### config.mk
export PLATFORM = asap7
export DESIGN_NAME = sipo_deframer
export DESIGN_NICKNAME = d
export VERILOG_FILES = /design/src/rtl/sipo_deframer.sv
export SDC_FILE = /design/constraint.sdc
export NUM_CORES = 1
export LEC_CHECK = 0
export ABC_AREA = 0
export BUFFER_PORTS_ARGS = -buffer_cell BUFx2_ASAP7_75t_R
export CORE_UTILIZATION = 55
export CORNER = BC
export DETAILED_ROUTE_END_ITERATION = 6
export PLACE_DENSITY = 0.89
export SYNTH_ARGS = -nofsm -noshare
export SYNTH_HDL_FRONTEND = slang
export SYNTH_SLANG_ARGS = --single-unit
### constraint.sdc
# times in ps, capacitances in fF
create_clock -name clk -period 327 [get_ports clk]
set_input_delay 49.05 -clock clk [delete_from_list [all_inputs] [get_ports clk]]
set_output_delay 49.05 -clock clk [all_outputs]
set_load 2 [all_outputs]
### src/rtl/sipo_deframer.sv
// LSB-first serial receiver: aligns on frame_start, assembles W-bit words into a one-entry
// valid/ready output register, and reports sticky overrun / framing errors.
module sipo_deframer #(
    parameter int W          = 4,
    parameter bit CONTINUOUS = 1'b0
) (
    input  logic         clk,
    input  logic         clr,
    input  logic         ser_in,
    input  logic         ser_valid,
    input  logic         frame_start,
    output logic [W-1:0] data_out,
    output logic         data_valid,
    input  logic         data_ready,
    output logic         overrun,
    output logic         frame_err,
    input  logic         err_clr
);

    localparam int CW = $clog2(W);

    typedef enum logic {IDLE, SHIFT} state_t;

    state_t          state, state_nxt;
    logic [CW-1:0]   cnt, cnt_nxt, pos;
    logic [W-1:0]    shreg, word;
    logic            take, complete, realign_err, load, ovr_evt;

    always_ff @(posedge clk) begin
        if (clr) begin
            state <= IDLE;
        end else begin
            state <= state_nxt;
        end
    end

    always_comb begin
        state_nxt   = state;
        cnt_nxt     = cnt;
        pos         = '0;
        take        = 1'b0;
        complete    = 1'b0;
        realign_err = 1'b0;
        if (ser_valid) begin
            if (frame_start) begin
                // A marker always restarts at bit 0; mid-word it also discards the partial word.
                take        = 1'b1;
                pos         = '0;
                cnt_nxt     = CW'(1);
                state_nxt   = SHIFT;
                realign_err = (state == SHIFT) && (cnt != '0);
            end else if (state == SHIFT) begin
                take = 1'b1;
                pos  = cnt;
                if (cnt == CW'(W - 1)) begin
                    complete  = 1'b1;
                    cnt_nxt   = '0;
                    state_nxt = CONTINUOUS ? SHIFT : IDLE;
                end else begin
                    cnt_nxt = cnt + CW'(1);
                end
            end
        end

        word = shreg;
        for (int i = 0; i < W; i++) begin
            if (take && pos == CW'(i)) begin
                word[i] = ser_in;
            end
        end

        // The output slot is free if empty or being drained on this same edge.
        load    = complete && (!data_valid || data_ready);
        ovr_evt = complete && data_valid && !data_ready;
    end

    always_ff @(posedge clk) begin
        if (clr) begin
            cnt        <= '0;
            shreg      <= '0;
            data_out   <= '0;
            data_valid <= 1'b0;
            overrun    <= 1'b0;
            frame_err  <= 1'b0;
        end else begin
            cnt   <= cnt_nxt;
            shreg <= word;
            if (load) begin
                data_out   <= word;
                data_valid <= 1'b1;
            end else if (data_valid && data_ready) begin
                data_valid <= 1'b0;
            end
            overrun   <= ovr_evt     | (overrun   & ~err_clr);
            frame_err <= realign_err | (frame_err & ~err_clr);
        end
    end

endmodule

### asap7_excerpts/config.mk
# Some lines of asap7/config.mk
# The design's config.mk overrides what is set with ?=.
export DONT_USE_CELLS          = *x1p*_ASAP7* *xp*_ASAP7*
export DONT_USE_CELLS          += SDF* ICG*
export PLACE_DENSITY ?= 0.60
export MIN_ROUTING_LAYER       ?= M2
export MIN_CLK_ROUTING_LAYER   ?= M4
export MAX_ROUTING_LAYER       ?= M7
### asap7_excerpts/tech.lef
# Some lines of asap7/lef/asap7_tech_1x_201209.lef
LAYER M2
  TYPE ROUTING ;
  DIRECTION HORIZONTAL ;
  WIDTH 0.018 ;
  PITCH 0.045 0.036 ;
END M2
LAYER M3
  TYPE ROUTING ;
  DIRECTION VERTICAL ;
  PITCH 0.036 ;
  WIDTH 0.018 ;
END M3
LAYER M4
  TYPE ROUTING ;
  DIRECTION HORIZONTAL ;
  PITCH 0.048 ;
  WIDTH 0.024 ;
END M4
LAYER M5
  TYPE ROUTING ;
  DIRECTION VERTICAL ;
  PITCH 0.048 ;
  WIDTH 0.024 ;
END M5
LAYER M6
  TYPE ROUTING ;
  DIRECTION HORIZONTAL ;
  PITCH 0.064 ;
  WIDTH 0.032 ;
END M6
LAYER M7
  TYPE ROUTING ;
  DIRECTION VERTICAL ;
  PITCH 0.064 ;
  WIDTH 0.032 ;
  TYPE ROUTING ;
  DIRECTION VERTICAL ;
END M7
# Some lines of asap7/lef/asap7sc7p5t_28_R_1x_220121a.lef
SITE asap7sc7p5t
  CLASS CORE ;
  SIZE 0.054 BY 0.270 ;
END asap7sc7p5t
### asap7_excerpts/setRC.tcl
# Some lines of asap7/setRC.tcl
# Resistance in kohm and capacitance in fF, per um of wire. Final timing uses extracted values instead.
set_layer_rc -layer M2 -resistance 4.62311E-02 -capacitance 1.84542E-01
set_layer_rc -layer M3 -resistance 3.63251E-02 -capacitance 1.53955E-01
set_layer_rc -layer M4 -resistance 2.03083E-02 -capacitance 1.89434E-01
set_layer_rc -layer M5 -resistance 1.93005E-02 -capacitance 1.71593E-01
set_layer_rc -layer M6 -resistance 1.18619E-02 -capacitance 1.76146E-01
set_layer_rc -layer M7 -resistance 1.25311E-02 -capacitance 1.47030E-01
set_wire_rc -signal -resistance 3.23151E-02 -capacitance 1.73323E-01
set_wire_rc -clock -resistance 5.13971E-02 -capacitance 1.44549E-01
### asap7_excerpts/cells.lib
/* Parts of the Liberty data used for synthesis and timing (excerpt, values as in the source). It
   holds, for a selection of cell families, the type with the most instances after synthesis (run
   1). It also covers part of the worst setup path after layout (run 1). Some of that path's arcs
   have their delay table, with only the index points near the path's slews and loads. Where several
   tables fit an arc's edges, the slowest sets its delay; tables that set no delay on this path are
   left out. Further tables are examples, with their first few index points only. All files have the
   units and conditions of the first. Other cells, attributes and tables are omitted. */
/* asap7/lib/NLDM/asap7sc7p5t_INVBUF_RVT_FF_nldm_220122.lib.gz */
library (asap7sc7p5t_INVBUF_RVT_FF_nldm_211120) {
  delay_model : table_lookup;
  capacitive_load_unit (1,ff);
  leakage_power_unit : "1pW";
  time_unit : "1ps";
  voltage_unit : "1V";
  input_threshold_pct_fall : 50;
  input_threshold_pct_rise : 50;
  nom_temperature : 0;
  nom_voltage : 0.77;
  output_threshold_pct_fall : 50;
  output_threshold_pct_rise : 50;
  slew_lower_threshold_pct_fall : 10;
  slew_lower_threshold_pct_rise : 10;
  slew_upper_threshold_pct_fall : 90;
  slew_upper_threshold_pct_rise : 90;
  operating_conditions (PVT_0P77V_0C) {
    process : 1;
    temperature : 0;
    voltage : 0.77;
  }
  cell (INVx1_ASAP7_75t_R) {
    area : 0.04374;
    leakage_power () {
      value : 32.6162;
    }
    pin (Y) {
      direction : output;
      function : "!A";
    }
    pin (A) {
      direction : input;
      capacitance : 0.683716;
    }
  }
}
/* asap7/lib/NLDM/asap7sc7p5t_OA_RVT_FF_nldm_211120.lib.gz */
library (asap7sc7p5t_OA_RVT_FF_nldm_211120) {
  lu_table_template (delay_template_7x7_x1) {
    variable_1 : input_net_transition;
    variable_2 : total_output_net_capacitance;
  }
  power_lut_template (power_template_7x7_x1) {
    variable_1 : input_transition_time;
    variable_2 : total_output_net_capacitance;
  }
  cell (OA211x2_ASAP7_75t_R) {
    area : 0.11664;
    leakage_power () {
      value : 109.87;
    }
    pin (Y) {
      direction : output;
      function : "(A1 * B * C) + (A2 * B * C)";
      timing () {
        related_pin : "B";
        timing_sense : positive_unate;
        timing_type : combinational;
        when : "(A1 * !A2 * C)";
        cell_rise (delay_template_7x7_x1) {
          index_1 ("10, 20");
          index_2 ("1.44, 2.88, 5.76");
          values ( \
            "21.0047, 23.8775, 28.6563", \
            "23.1398, 26.0131, 30.7879" \
          );
        }
      }
      internal_power () {
        related_pin : "C";
        when : "(!A1 * A2 * B)";
        rise_power (power_template_7x7_x1) {
          index_1 ("5, 10, 20");
          index_2 ("1.44, 2.88, 5.76");
          values ( \
            "0.241871, 0.248194, 0.257926", \
            "0.239628, 0.245737, 0.255553", \
            "0.236844, 0.242005, 0.245015" \
          );
        }
      }
    }
    pin (A1) {
      direction : input;
      capacitance : 0.541166;
    }
    pin (A2) {
      direction : input;
      capacitance : 0.570419;
    }
    pin (B) {
      direction : input;
      capacitance : 0.437017;
    }
    pin (C) {
      direction : input;
      capacitance : 0.447261;
    }
  }
}
/* asap7/lib/NLDM/asap7sc7p5t_SIMPLE_RVT_FF_nldm_211120.lib.gz */
library (asap7sc7p5t_SIMPLE_RVT_FF_nldm_250407) {
  lu_table_template (delay_template_7x7) {
    variable_1 : input_net_transition;
    variable_2 : total_output_net_capacitance;
  }
  cell (NAND2x1_ASAP7_75t_R) {
    area : 0.08748;
    cell_leakage_power : 73.0228;
    leakage_power () {
      value : 73.0228;
    }
    pin (Y) {
      direction : output;
      function : "(!A) + (!B)";
      timing () {
        related_pin : "B";
        timing_sense : negative_unate;
        timing_type : combinational;
        cell_rise (delay_template_7x7) {
          index_1 ("40, 80");
          index_2 ("0.72, 1.44");
          values ( \
            "13.3297, 16.99", \
            "18.2496, 23.0692" \
          );
        }
      }
    }
    pin (A) {
      direction : input;
      capacitance : 1.07898;
    }
    pin (B) {
      direction : input;
      capacitance : 1.08055;
    }
  }
  cell (OR5x1_ASAP7_75t_R) {
    area : 0.11664;
    pin (Y) {
      direction : output;
      function : "(A) + (B) + (C) + (D) + (E)";
      timing () {
        related_pin : "D";
        timing_sense : positive_unate;
        timing_type : combinational;
        cell_fall (delay_template_7x7) {
          index_1 ("10, 20");
          index_2 ("5.76, 11.52");
          values ( \
            "48.7728, 63.4906", \
            "50.4247, 65.15" \
          );
        }
      }
    }
    pin (A) {
      direction : input;
      capacitance : 0.56734;
    }
    pin (B) {
      direction : input;
      capacitance : 0.522478;
    }
    pin (C) {
      direction : input;
      capacitance : 0.520474;
    }
    pin (D) {
      direction : input;
      capacitance : 0.52088;
    }
    pin (E) {
      direction : input;
      capacitance : 0.561649;
    }
  }
}
/* asap7/lib/NLDM/asap7sc7p5t_SEQ_RVT_FF_nldm_220123.lib */
library (asap7sc7p5t_SEQ_RVT_FF_nldm_220123) {
  lu_table_template (delay_template_7x7) {
    variable_1 : input_net_transition;
    variable_2 : total_output_net_capacitance;
  }
  power_lut_template (passive_power_template_7x1) {
    variable_1 : input_transition_time;
  }
  cell (DFFHQNx1_ASAP7_75t_R) {
    area : 0.2916;
    leakage_power () {
      value : 150.698;
    }
    pin (QN) {
      direction : output;
      function : "IQN";
      timing () {
        related_pin : "CLK";
        timing_sense : non_unate;
        timing_type : rising_edge;
        cell_fall (delay_template_7x7) {
          index_1 ("10, 20");
          index_2 ("2.88, 5.76, 11.52");
          values ( \
            "43.095, 51.954, 66.7169", \
            "45.8049, 54.6668, 69.46" \
          );
        }
      }
    }
    pin (CLK) {
      direction : input;
      capacitance : 0.52201;
      internal_power () {
        when : "(!D * !QN)";
        fall_power (passive_power_template_7x1) {
          index_1 ("5, 10");
          values ( \
            "0.729938, 0.724046" \
          );
        }
      }
    }
    pin (D) {
      direction : input;
      capacitance : 0.62135;
    }
    ff (IQN,IQNN) {
      clocked_on : "CLK";
      next_state : "!D";
    }
  }
}
== Cells and area after synthesis (run 1), for the excerpt's cell types ==
{| class="wikitable"
|+ Instances and area
! cell !! number !! total area (µm²)
|-
| INVx1 || 14 || 0.612
|-
| DFFHQNx1 || 13 || 3.791
|-
| OA211x2 || 6 || 0.700
|-
| NAND2x1 || 6 || 0.525
|-
| OR5x1 || 2 || 0.233
|-
| other types (18) || 30 || 3.120
|-
| total || 71 || 8.981
|}

== Slew, load and delay along the final worst setup path (run 1) ==
Extracted parasitics: loads include the wires, and delays are computed at the effective capacitance, not at the whole load.

* Path kind: reg-to-reg
* Launch clock arrival: 30.3 ps

{| class="wikitable"
|+ Arc by arc
! cell !! timing arc !! edge in and out !! wire delay to the input (ps) !! input slew (ps) !! load capacitance (fF) !! arc delay (ps) !! output arrival (ps)
|-
| DFFHQNx1 || CLK->QN || rise->fall || 0.0 || 18.0 || 4.12 || 48.9 || 79.2
|-
| OR2x2 || A->Y || fall->fall || 0.2 || 31.9 || 2.65 || 24.1 || 103.6
|-
| OR5x1 || D->Y || fall->fall || 0.1 || 11.6 || 8.49 || 55.6 || 159.3
|-
| NAND2x1 || B->Y || fall->rise || 0.8 || 52.5 || 0.50 || 13.6 || 173.8
|-
| OA211x2 || B->Y || rise->rise || 0.0 || 14.7 || 0.66 || 20.4 || 194.3
|}

* Arrival time: 194.3 ps
* Required time: 350.2 ps
* Slack: 155.8 ps

==> results.md, run 1 <==
* Hold_buf cts at 0
* Post-place instance area at ~10 sq um
* CP endpoint kind: flip-flop
* Leak at 0.00636 uW
* CTS buffer count at 3
* Synthesized instance count at 71
* Clk slew on worst S/H paths at 18 ps
* Most common cell after layout, fill and taps aside: BUFx2
* Placed wire-length estimate at around 110 um
* HP Class: input port to flip-flop
* Worst Max-Slew Pin Slew at 55.5 ps
* Core ar. at 15.1 sq um
* Syn nets at roughly 80
* Clk Latency, worst-skew pair at 30 ps
* Share of cells above drive strength 1 at 0.447
* Area Growth Syn to Fin at 19.6%
* CTS tree: built
* Peak VDD IR at 3260 uV
* GRT Util Overall at 0.0507
* Detailed Route Iter0 Violations at 7
* Hold Violations, Final at 0
* Post-DRT Antenna Nets at 0
* CP max FO at 8
* Mapped Area at 8.98 sq um
* Type of origin of the critical path: flip-flop
* Critical path data required time at between 300 and 400 ps
* Register area share after synthesis at 0.422
* Clk sink count at 13
* Multi-input gate area at 4.29 sq um
* Fin util at 0.711
* Yosys warning total at 1
* Predominant post-synthesis flop cell: DFFHQNx1
* Reg2Reg Depth at 4
* Vias in the first global route at 600
* Drt first pass iters at 2
* Worst R2R Setup Slack at around 160 ps
* Largest area contributor in the netlist: DFFHQNx1
* Tot Pwr at 109 uW
* Fin crit period at 171 ps
* Status: completed
* Total grt overflow at 0
* Resized cells post-CTS at 0
* Full die area at 36.5 sq um
* Die span in x at 6.04 um
* Clock root buffer: BUFx2
* Register area at 3.79 sq um
* GP Congestion at about 0.46
* PD cells at between 10000 and 15000 nW/um^2
* Netlist cell types at 23
* Hold Crit Start: clr
* Nets at 93
* Period utilisation layout at 0.524
* # port buffers at 13
* Setup TNS at 0 ps
* Buf/Inv on CP at 0
* H-tree depth at 1
* Pins Over Slew Limit at 0
* Post-route cell area at 10.7 sq um
* Slew Limit Headroom at 0.826
* Fmax at around 6 GHz
* Post-synth top area share at 0.422
* Rows at 14
* Most frequent cells in the layout: BUFx2, INVx1, DFFHQNx1
* Post-route DRC at 0
* Via count at 641
* Cell-by-cell listing of the critical path: OR2x2, OR5x1, NAND2x1, OA211x2
* Kind of critical path: flip-flop to flip-flop
* Crit path max-delay family: simple AND/OR/NAND/NOR gates
* Reg2reg start: cnt[0]$_SDFFE_PP0P_
* Post-synthesis register bit count at 13
* Filler Cell Count at 72
* Async set-reset flop share out of synthesis at 0
* RSZ-0062 raised after global routing: no
* Mean post-synth cell area at roughly 0.13 sq um
* Chip Height at 6.04 um
* Drt wl/cell at 1.19 um
* Max Cap Viol at 0
* I/O pin total at 14
* Starting density of the core at 0.595
* Largest stage delay on the critical path at 56 ps
* Worst Skew at 1.88 ps
* Post-DR vias/cell at 5.67
* Slowest cell on the critical path: OR5x1
* Hold Path End: data_valid$_SDFFE_PP0P_
* Hold depth at 2
* Synth top area cells: DFFHQNx1, OA211x2, INVx1
* Finish-stage setup viols at 0
* Critical Path AT at about 190 ps
* Final wirelength at 134 um
* Largest net degree at the start of global routing at 12
* Post-CTS Setup Bufs at 0
* First-pass GRT wire length at 235 um
* Clk buf depth at 2
* Critical R2R Capture: data_out[3]$_SDFFE_PP0P_
* Ant diodes at 0
[flip-flops by register name (all words and copies together) (netlist names)]
signal and count:
state 1, data_out 4, data_valid 1, shreg 3, overrun 1, frame_err 1
cnt 2
[kinds of logic after synthesis]
group | synth area share
DFF | 0.422
AOI/OAI and AO/OA | 0.206
buffers and inverters | 0.101
and+or+nand+nor | 0.271
[metal layers]
metal  GRT usage  up-vias  wire length, um
M7             0        -                0
M6             0        0                0
M5        0.0233        0                9
M4        0.0191       11               14
M3        0.0951       41               62
M2         0.111      324               49
M1             -      265                -
[power by group]
group	internal, uW	switching [uW]
Combinational	4.61	5.29
Sequential	61.1	1.40
Clock	16.3	20.0
Total	82.0	26.7
[per-stage QoR]
step | hold WS (ps) | setup slack [ps] | cells
3_3_place_gp | 47.7 | 138 | 109
6_report | 25.2 | 156 | 113
3_5_place_dp | 49.4 | 135 | 109
5_1_grt | 24.2 | 151 | 113
2_1_floorplan | 43.8 | 167 | 71
4_1_cts | 25.3 | 157 | 113
[area by class of cell]
type / count / share of cell area
inverter: 14 / 0.0570
timing repair buffer: 13 / 0.0882
clock buffer: 4 / 0.0271
sequential: 13 / 0.353
tap: 28 / 0.0760
multi-input combinational: 41 / 0.399
[cells in the mapped netlist (2+ instances only)]
cell / instances
DFFHQNx1: 13
AO21x1: 3
NOR2x1: 2
OR2x2: 2
AOI21x1: 2
BUFx2: 2
NAND2x1: 6
OA211x2: 6
OR5x1: 2
AND2x2: 3
INVx1: 14
OA21x2: 5
[worst max-delay path by stage]
stage | start | to | slack, ps | cells past startpoint
2_1_floorplan | frame_start | data_out[2]$_SDFFE_PP0P_ | 167 | 5
3_3_place_gp | frame_start | data_out[0]$_SDFFE_PP0P_ | 138 | 5
3_5_place_dp | frame_start | data_out[1]$_SDFFE_PP0P_ | 135 | 5
4_1_cts | cnt[0]$_SDFFE_PP0P_ | data_out[3]$_SDFFE_PP0P_ | 157 | 4
5_1_grt | cnt[0]$_SDFFE_PP0P_ | data_out[3]$_SDFFE_PP0P_ | 151 | 4
6_report | cnt[0]$_SDFFE_PP0P_ | data_out[3]$_SDFFE_PP0P_ | 156 | 4
(Power assumes the default switching activity.)
==> inputs of run 2 (changes only) <==
--- a/config.mk
+++ b/config.mk
@@ -7,10 +7,10 @@
 export LEC_CHECK = 0
 export ABC_AREA = 0
 export BUFFER_PORTS_ARGS = -buffer_cell BUFx2_ASAP7_75t_R
-export CORE_UTILIZATION = 55
+export CORE_UTILIZATION = 47
 export CORNER = BC
 export DETAILED_ROUTE_END_ITERATION = 6
-export PLACE_DENSITY = 0.89
+export PLACE_DENSITY = 0.82
 export SYNTH_ARGS = -nofsm -noshare
 export SYNTH_HDL_FRONTEND = slang
 export SYNTH_SLANG_ARGS = --single-unit
==> constraint.sdc (replaced) <==
# times in ps, capacitances in fF
create_clock -name clk -period 150 [get_ports clk]
set_input_delay 22.5 -clock clk [delete_from_list [all_inputs] [get_ports clk]]
set_output_delay 22.5 -clock clk [all_outputs]
set_load 2 [all_outputs]
==> run 2 against run 1 <==
Compared with the run above:
- setup slack got worse by 150 ps
- core utilization decreased by 2.6 points
- sequential share of layout area decreased by 3.6 points
- highest routed layer unchanged
==> results.md, run 2 (same netlist as run 1, synthesis figures left out) <==
* Peak VDD IR at 6690 uV (was 3260 uV)
* Max Cap Viol at 0 (unchanged)
* Post-route DRC at 0 (unchanged)
* Slew Limit Headroom at 0.847 (was 0.826)
* Clk buf depth at 2 (unchanged)
* H-tree depth at 1 (unchanged)
* Fmax at 6.73 GHz (was 5.84 GHz)
* Top reg by flops: data_out (unchanged)
* Period utilisation layout at 0.990 (was 0.524)
* Full die area at 40.6 sq um (was 36.5 sq um)
* Clk slew on worst S/H paths at 18 ps (about the same)
* CP max FO at 8 (unchanged)
* Ant diodes at 0 (unchanged)
* Most frequent cells in the layout: BUFx2, INVx1, DFFHQNx1 (unchanged)
* Post-DR vias/cell at 5.11 (was 5.67)
* Biggest regs: data_out x4, shreg x3, cnt x2 (unchanged)
* Rows at 15 (was 14)
* CTS tree: built (unchanged)
* CP endpoint kind: flip-flop (unchanged)
* Vias in the first global route at 674 (was 600)
* Top layer in use: M5 (unchanged)
* Share of cells above drive strength 1 at 0.520 (was 0.447)
* Placed Instances at 123 (was 109)
* Routed wl M3 at 77 um (was 62 um)
* Clk sink count at 13 (unchanged)
* Status: completed (unchanged)
* Drt wl/cell at 1.21 um (was 1.19 um)
* Drt first pass iters at 2 (unchanged)
* Hold slack at 8.82 ps (was 25.2 ps)
* Die span in x at 6.37 um (was 6.04 um)
* Total grt overflow at 0 (unchanged)
* Pins Over Slew Limit at 0 (unchanged)
* I/O pin total at 14 (unchanged)
* Nets at 106 (was 93)
* Filler Cell Count at 94 (was 72)
* Fin cells at 128 (was 113)
* CTS buffer count at 3 (unchanged)
* Type of origin of the critical path: flip-flop (unchanged)
* First-pass GRT wire length at 271 um (was 235 um)
* Number of flip-flops in the largest register at 4 (unchanged)
* Starting density of the core at 0.513 (was 0.595)
* Most common cell after layout, fill and taps aside: BUFx2 (unchanged)
* Via count at 654 (was 641)
* Critical Path AT at 171 ps (was 194 ps)
* Area Growth Syn to Fin at 33.4% (was 19.6%)
* Worst Skew at 2.07 ps (was 1.88 ps)
* PD cells at 20300 nW/um^2 (was 10100 nW/um^2)
* Post-DRT Antenna Nets at 0 (unchanged)
* Setup TNS at 0 ps (unchanged)
* Core ar. at 17.5 sq um (was 15.1 sq um)
* Worst Max-Slew Pin Slew at 49.1 ps (was 55.5 ps)
* Fin crit period at 149 ps (was 171 ps)
* RSZ-0062 raised after global routing: yes (was no)
* GP Congestion at 0.477 (was 0.463)
* Tot Pwr at 243 uW (was 109 uW)
* Routed length on M4 at 10 um (was 14 um)
* Leak at 0.00797 uW (was 0.00636 uW)
* Multi-input gate area at 4.29 sq um (unchanged)
* Detailed Route Iter0 Violations at 6 (was 7)
* WL M2 at 61 um (was 49 um)
* Chip Height at 6.37 um (was 6.04 um)
* Clock root buffer: BUFx2 (unchanged)
* Register area at 3.79 sq um (unchanged)
* # port buffers at 13 (unchanged)
* Placed wire-length estimate at 126 um (was 108 um)
* Resized cells post-CTS at 0 (unchanged)
* GRT Util Overall at 0.0512 (was 0.0507)
* Clk Latency, worst-skew pair at 30 ps (about the same)
* Hold Violations, Final at 0 (unchanged)
* Kind of critical path: flip-flop to flip-flop (unchanged)
* Finish-stage setup viols at 0 (unchanged)
* HP Class: input port to flip-flop (unchanged)
* Largest net degree at the start of global routing at 12 (unchanged)
* Final wirelength at 155 um (was 134 um)
* Critical path data required time at 173 ps (was 350 ps)
-- run 2: cell types whose count changed in the layout (fill, tap and decap cells not counted) --
cell and change:
BUFx3 +11, BUFx2 +1, BUFx6f +1
-- run 2: where the power goes --
group	leakage (uW)	internal, uW	switching (uW)
clock	0.000174	35.5	41.9
sequential	0.00213	133	1.96
combinational	0.00566	16.2	14.2
-- run 2: per-stage QoR --
step	instance area (sq um)	utilization	worst slack, ps
final	12.0	0.685	1.43
after floorplan	8.98	-	-9.70
after global placement	11.6	0.664	2.81
after global routing	12.0	0.685	-1.06
after CTS	12.0	0.685	1.68
after detailed placement	11.6	0.664	0.351
-- run 2: area by class of cell --
cell class                      count  area share
Inverter                           14      0.0511
Timing Repair Buffer               26       0.178
Sequential cell                    13       0.316
Tap cell                           30      0.0730
Clock buffer                        4      0.0243
Multi-Input combinational cell     41       0.358
-- run 2: worst paths after layout --
path	start	endpoint	slack [ps]	cells after the start
hold / removal	err_clr	overrun$_SDFF_PP0_	9	3
setup / recovery	cnt[0]$_SDFFE_PP0P_	data_out[3]$_SDFFE_PP0P_	1	5
hold reg to reg	overrun$_SDFF_PP0_	overrun$_SDFF_PP0_	48	2
setup reg to reg	cnt[0]$_SDFFE_PP0P_	data_out[3]$_SDFFE_PP0P_	1	5
-- run 2: what timing repair did --
| item | in CTS | in global routing |
|---|---|---|
| hold endpoints to repair | 2 | 0 |
| endpoints found under the setup margin | 0 | 3 |
| hold buffers | 1 | 0 |
| setup buffers | 0 | 0 |
-- run 2: worst max-delay path: stages (launching register included) --
cell      delay (ps)
DFFHQNx1          40
OR2x2             20
OR5x1             35
BUFx6f            18
NAND2x1            8
OA211x2           20
-- run 2: per-layer routing --
layer	GRT usage	vias up
M1	-	291
M6	0	0
M4	0.0173	9
M5	0.0219	0
M3	0.105	26
M7	0	-
M2	0.106	328
==> inputs of run 3 (changes only) <==
--- a/config.mk
+++ b/config.mk
@@ -7,10 +7,10 @@
 export LEC_CHECK = 0
 export ABC_AREA = 0
 export BUFFER_PORTS_ARGS = -buffer_cell BUFx2_ASAP7_75t_R
-export CORE_UTILIZATION = 47
+export CORE_UTILIZATION = 55
 export CORNER = BC
 export DETAILED_ROUTE_END_ITERATION = 6
-export PLACE_DENSITY = 0.82
+export PLACE_DENSITY = 0.89
 export SYNTH_ARGS = -nofsm -noshare
 export SYNTH_HDL_FRONTEND = slang
 export SYNTH_SLANG_ARGS = --single-unit
==> constraint.sdc (replaced) <==
# times in ps, capacitances in fF
create_clock -name clk -period 182 [get_ports clk]
set_input_delay 27.3 -clock clk [delete_from_list [all_inputs] [get_ports clk]]
set_output_delay 27.3 -clock clk [all_outputs]
set_load 2 [all_outputs]
==> run 3 against run 2 <==
Compared with the run above:
- final cell count is 10% lower
- sequential cell count stayed put
- routed wire length is 12% lower
- critical path type unchanged
- critical endpoint is now data_out[0]$_SDFFE_PP0P_
- largest power group unchanged
- highest routed layer unchanged
==> results.md, run 3 (same netlist as run 1, synthesis figures left out) <==
* Post-place instance area at 10.6 sq um (was 11.6 sq um)
* Placed wire-length estimate at 114 um (was 126 um)
* # port buffers at 13 (unchanged)
* Core ar. at 15.1 sq um (was 17.5 sq um)
* I/O pin total at 14 (unchanged)
* GP Congestion at 0.473 (was 0.477)
* Fmax at 6.30 GHz (was 6.73 GHz)
* Number of flip-flops in the largest register at 4 (unchanged)
* Pins Over Slew Limit at 0 (unchanged)
* Critical path data required time at 205 ps (was 173 ps)
* Worst R2R Setup Slack at 23 ps (was 1 ps)
* GRT Util Overall at 0.0528 (was 0.0512)
* CP endpoint kind: flip-flop (unchanged)
* Post-CTS Setup Bufs at 0 (unchanged)
* Starting density of the core at 0.595 (was 0.513)
* Total grt overflow at 0 (unchanged)
* First-pass GRT wire length at 233 um (was 271 um)
* Clk Latency, worst-skew pair at 30 ps (about the same)
* RSZ-0062 raised after global routing: no (was yes)
* Filler Cell Count at 83 (was 94)
* Max Cap Viol at 0 (unchanged)
* Vias in the first global route at 591 (was 674)
* H-tree depth at 1 (unchanged)
* Share of cells above drive strength 1 at 0.460 (was 0.520)
* Status: completed (unchanged)
* Leak at 0.00662 uW (was 0.00797 uW)
* Clk slew on worst S/H paths at 17 ps (was 18 ps)
* Nets at 95 (was 106)
* Multi-input gate area at 4.29 sq um (unchanged)
* HP Class: input port to flip-flop (unchanged)
* Worst Max-Slew Pin Slew at 55.9 ps (was 49.1 ps)
* Finish-stage setup viols at 0 (unchanged)
* Via count at 647 (was 654)
* Worst Skew at 1.74 ps (was 2.07 ps)
* Biggest regs: data_out x4, shreg x3, cnt x2 (unchanged)
* CP startpoint: cnt[0]$_SDFFE_PP0P_ (unchanged)
* Rows at 14 (was 15)
* Most common cell after layout, fill and taps aside: BUFx2 (unchanged)
* Post-DR vias/cell at 5.63 (was 5.11)
* PD cells at 17800 nW/um^2 (was 20300 nW/um^2)
* Kind of critical path: flip-flop to flip-flop (unchanged)
* Clk buf depth at 2 (unchanged)
* Chip Height at 6.04 um (was 6.37 um)
* Slew Limit Headroom at 0.825 (was 0.847)
* CP max FO at 8 (unchanged)
* Clock root buffer: BUFx2 (unchanged)
* Largest net degree at the start of global routing at 12 (unchanged)
* Hold Crit Start: clr (was err_clr)
* Register area at 3.79 sq um (unchanged)
* Top reg by flops: data_out (unchanged)
* Post-route cell area at 10.9 sq um (was 12.0 sq um)
* Most frequent cells in the layout: BUFx2, INVx1, DFFHQNx1 (unchanged)
* Critical Path AT at 182 ps (was 171 ps)
* Post-DRT Antenna Nets at 0 (unchanged)
* Detailed Route Iter0 Violations at 5 (was 6)
* Resized cells post-CTS at 0 (unchanged)
* Area Growth Syn to Fin at 21.6% (was 33.4%)
* Hold slack at 2.91 ps (was 8.82 ps)
* Drt first pass iters at 2 (unchanged)
* Fin crit period at 159 ps (was 149 ps)
* Clk sink count at 13 (unchanged)
* Reg2reg start: cnt[0]$_SDFFE_PP0P_ (unchanged)
* Setup TNS at 0 ps (unchanged)
* CTS buffer count at 3 (unchanged)
* Drt wl/cell at 1.19 um (was 1.21 um)
* Period utilisation layout at 0.873 (was 0.990)
* CTS tree: built (unchanged)
* Die span in x at 6.04 um (was 6.37 um)
* Hold Violations, Final at 0 (unchanged)
* Type of origin of the critical path: flip-flop (unchanged)
* Ant diodes at 0 (unchanged)
* Full die area at 36.5 sq um (was 40.6 sq um)
* Peak VDD IR at 5590 uV (was 6690 uV)
* Post-route DRC at 0 (unchanged)
* Final wirelength at 137 um (was 155 um)
* Hold_buf cts at 0 (was 1)
run 3: cell types whose count changed in the layout (fill, tap and decap cells not counted):
cell,change
BUFx3,-9
BUFx6f,-1
BUFx2,-1
run 3: metrics by stage:
step                power [uW]  utilization  cells  setup WS (ps)
detailed placement         135        0.704    111           12.2
finish                     195        0.723    115           23.2
global placement           135        0.704    111           14.4
floorplan                  128            -     71           22.3
CTS                        195        0.723    115           23.4
global route               199        0.723    115           17.0
run 3: worst max-delay path: stages (launching register included):
cell and delay, ps:
DFFHQNx1 39, OR2x2 21, OR5x1 56, NAND2x1 14, OA211x2 21
run 3: layout make-up:
cell class,instances,area share
Multi-Input combinational cell,41,0.393
Sequential cell,13,0.347
Timing Repair Buffer,15,0.103
Tap cell,28,0.0748
Inverter,14,0.0561
Clock buffer,4,0.0267
run 3: path summary, 6_finish.rpt:
kind / endpoint / cells past startpoint
worst max register to register: data_out[0]$_SDFFE_PP0P_ / 4
worst min-delay path: data_valid$_SDFFE_PP0P_ / 2
worst min register to register: overrun$_SDFF_PP0_ / 2
worst max-delay path: data_out[0]$_SDFFE_PP0P_ / 4
run 3: power by group:
| group | switching, uW | internal, uW |
|---|---|---|
| sequential | 1.71 | 110 |
| combinational | 10.4 | 9.18 |
| clock | 34.2 | 29.2 |
run 3: per-layer routing:
| metal | wire length [um] | up-vias | share of wire | global-route usage |
|---|---|---|---|---|
| M1 | - | 269 | - | - |
| M5 | 10 | 0 | 0.073 | 0.0319 |
| M3 | 66 | 34 | 0.48 | 0.0987 |
| M4 | 12 | 19 | 0.088 | 0.0263 |
| M7 | 0 | - | 0 | 0 |
| M6 | 0 | 0 | 0 | 0 |
| M2 | 48 | 325 | 0.35 | 0.104 |
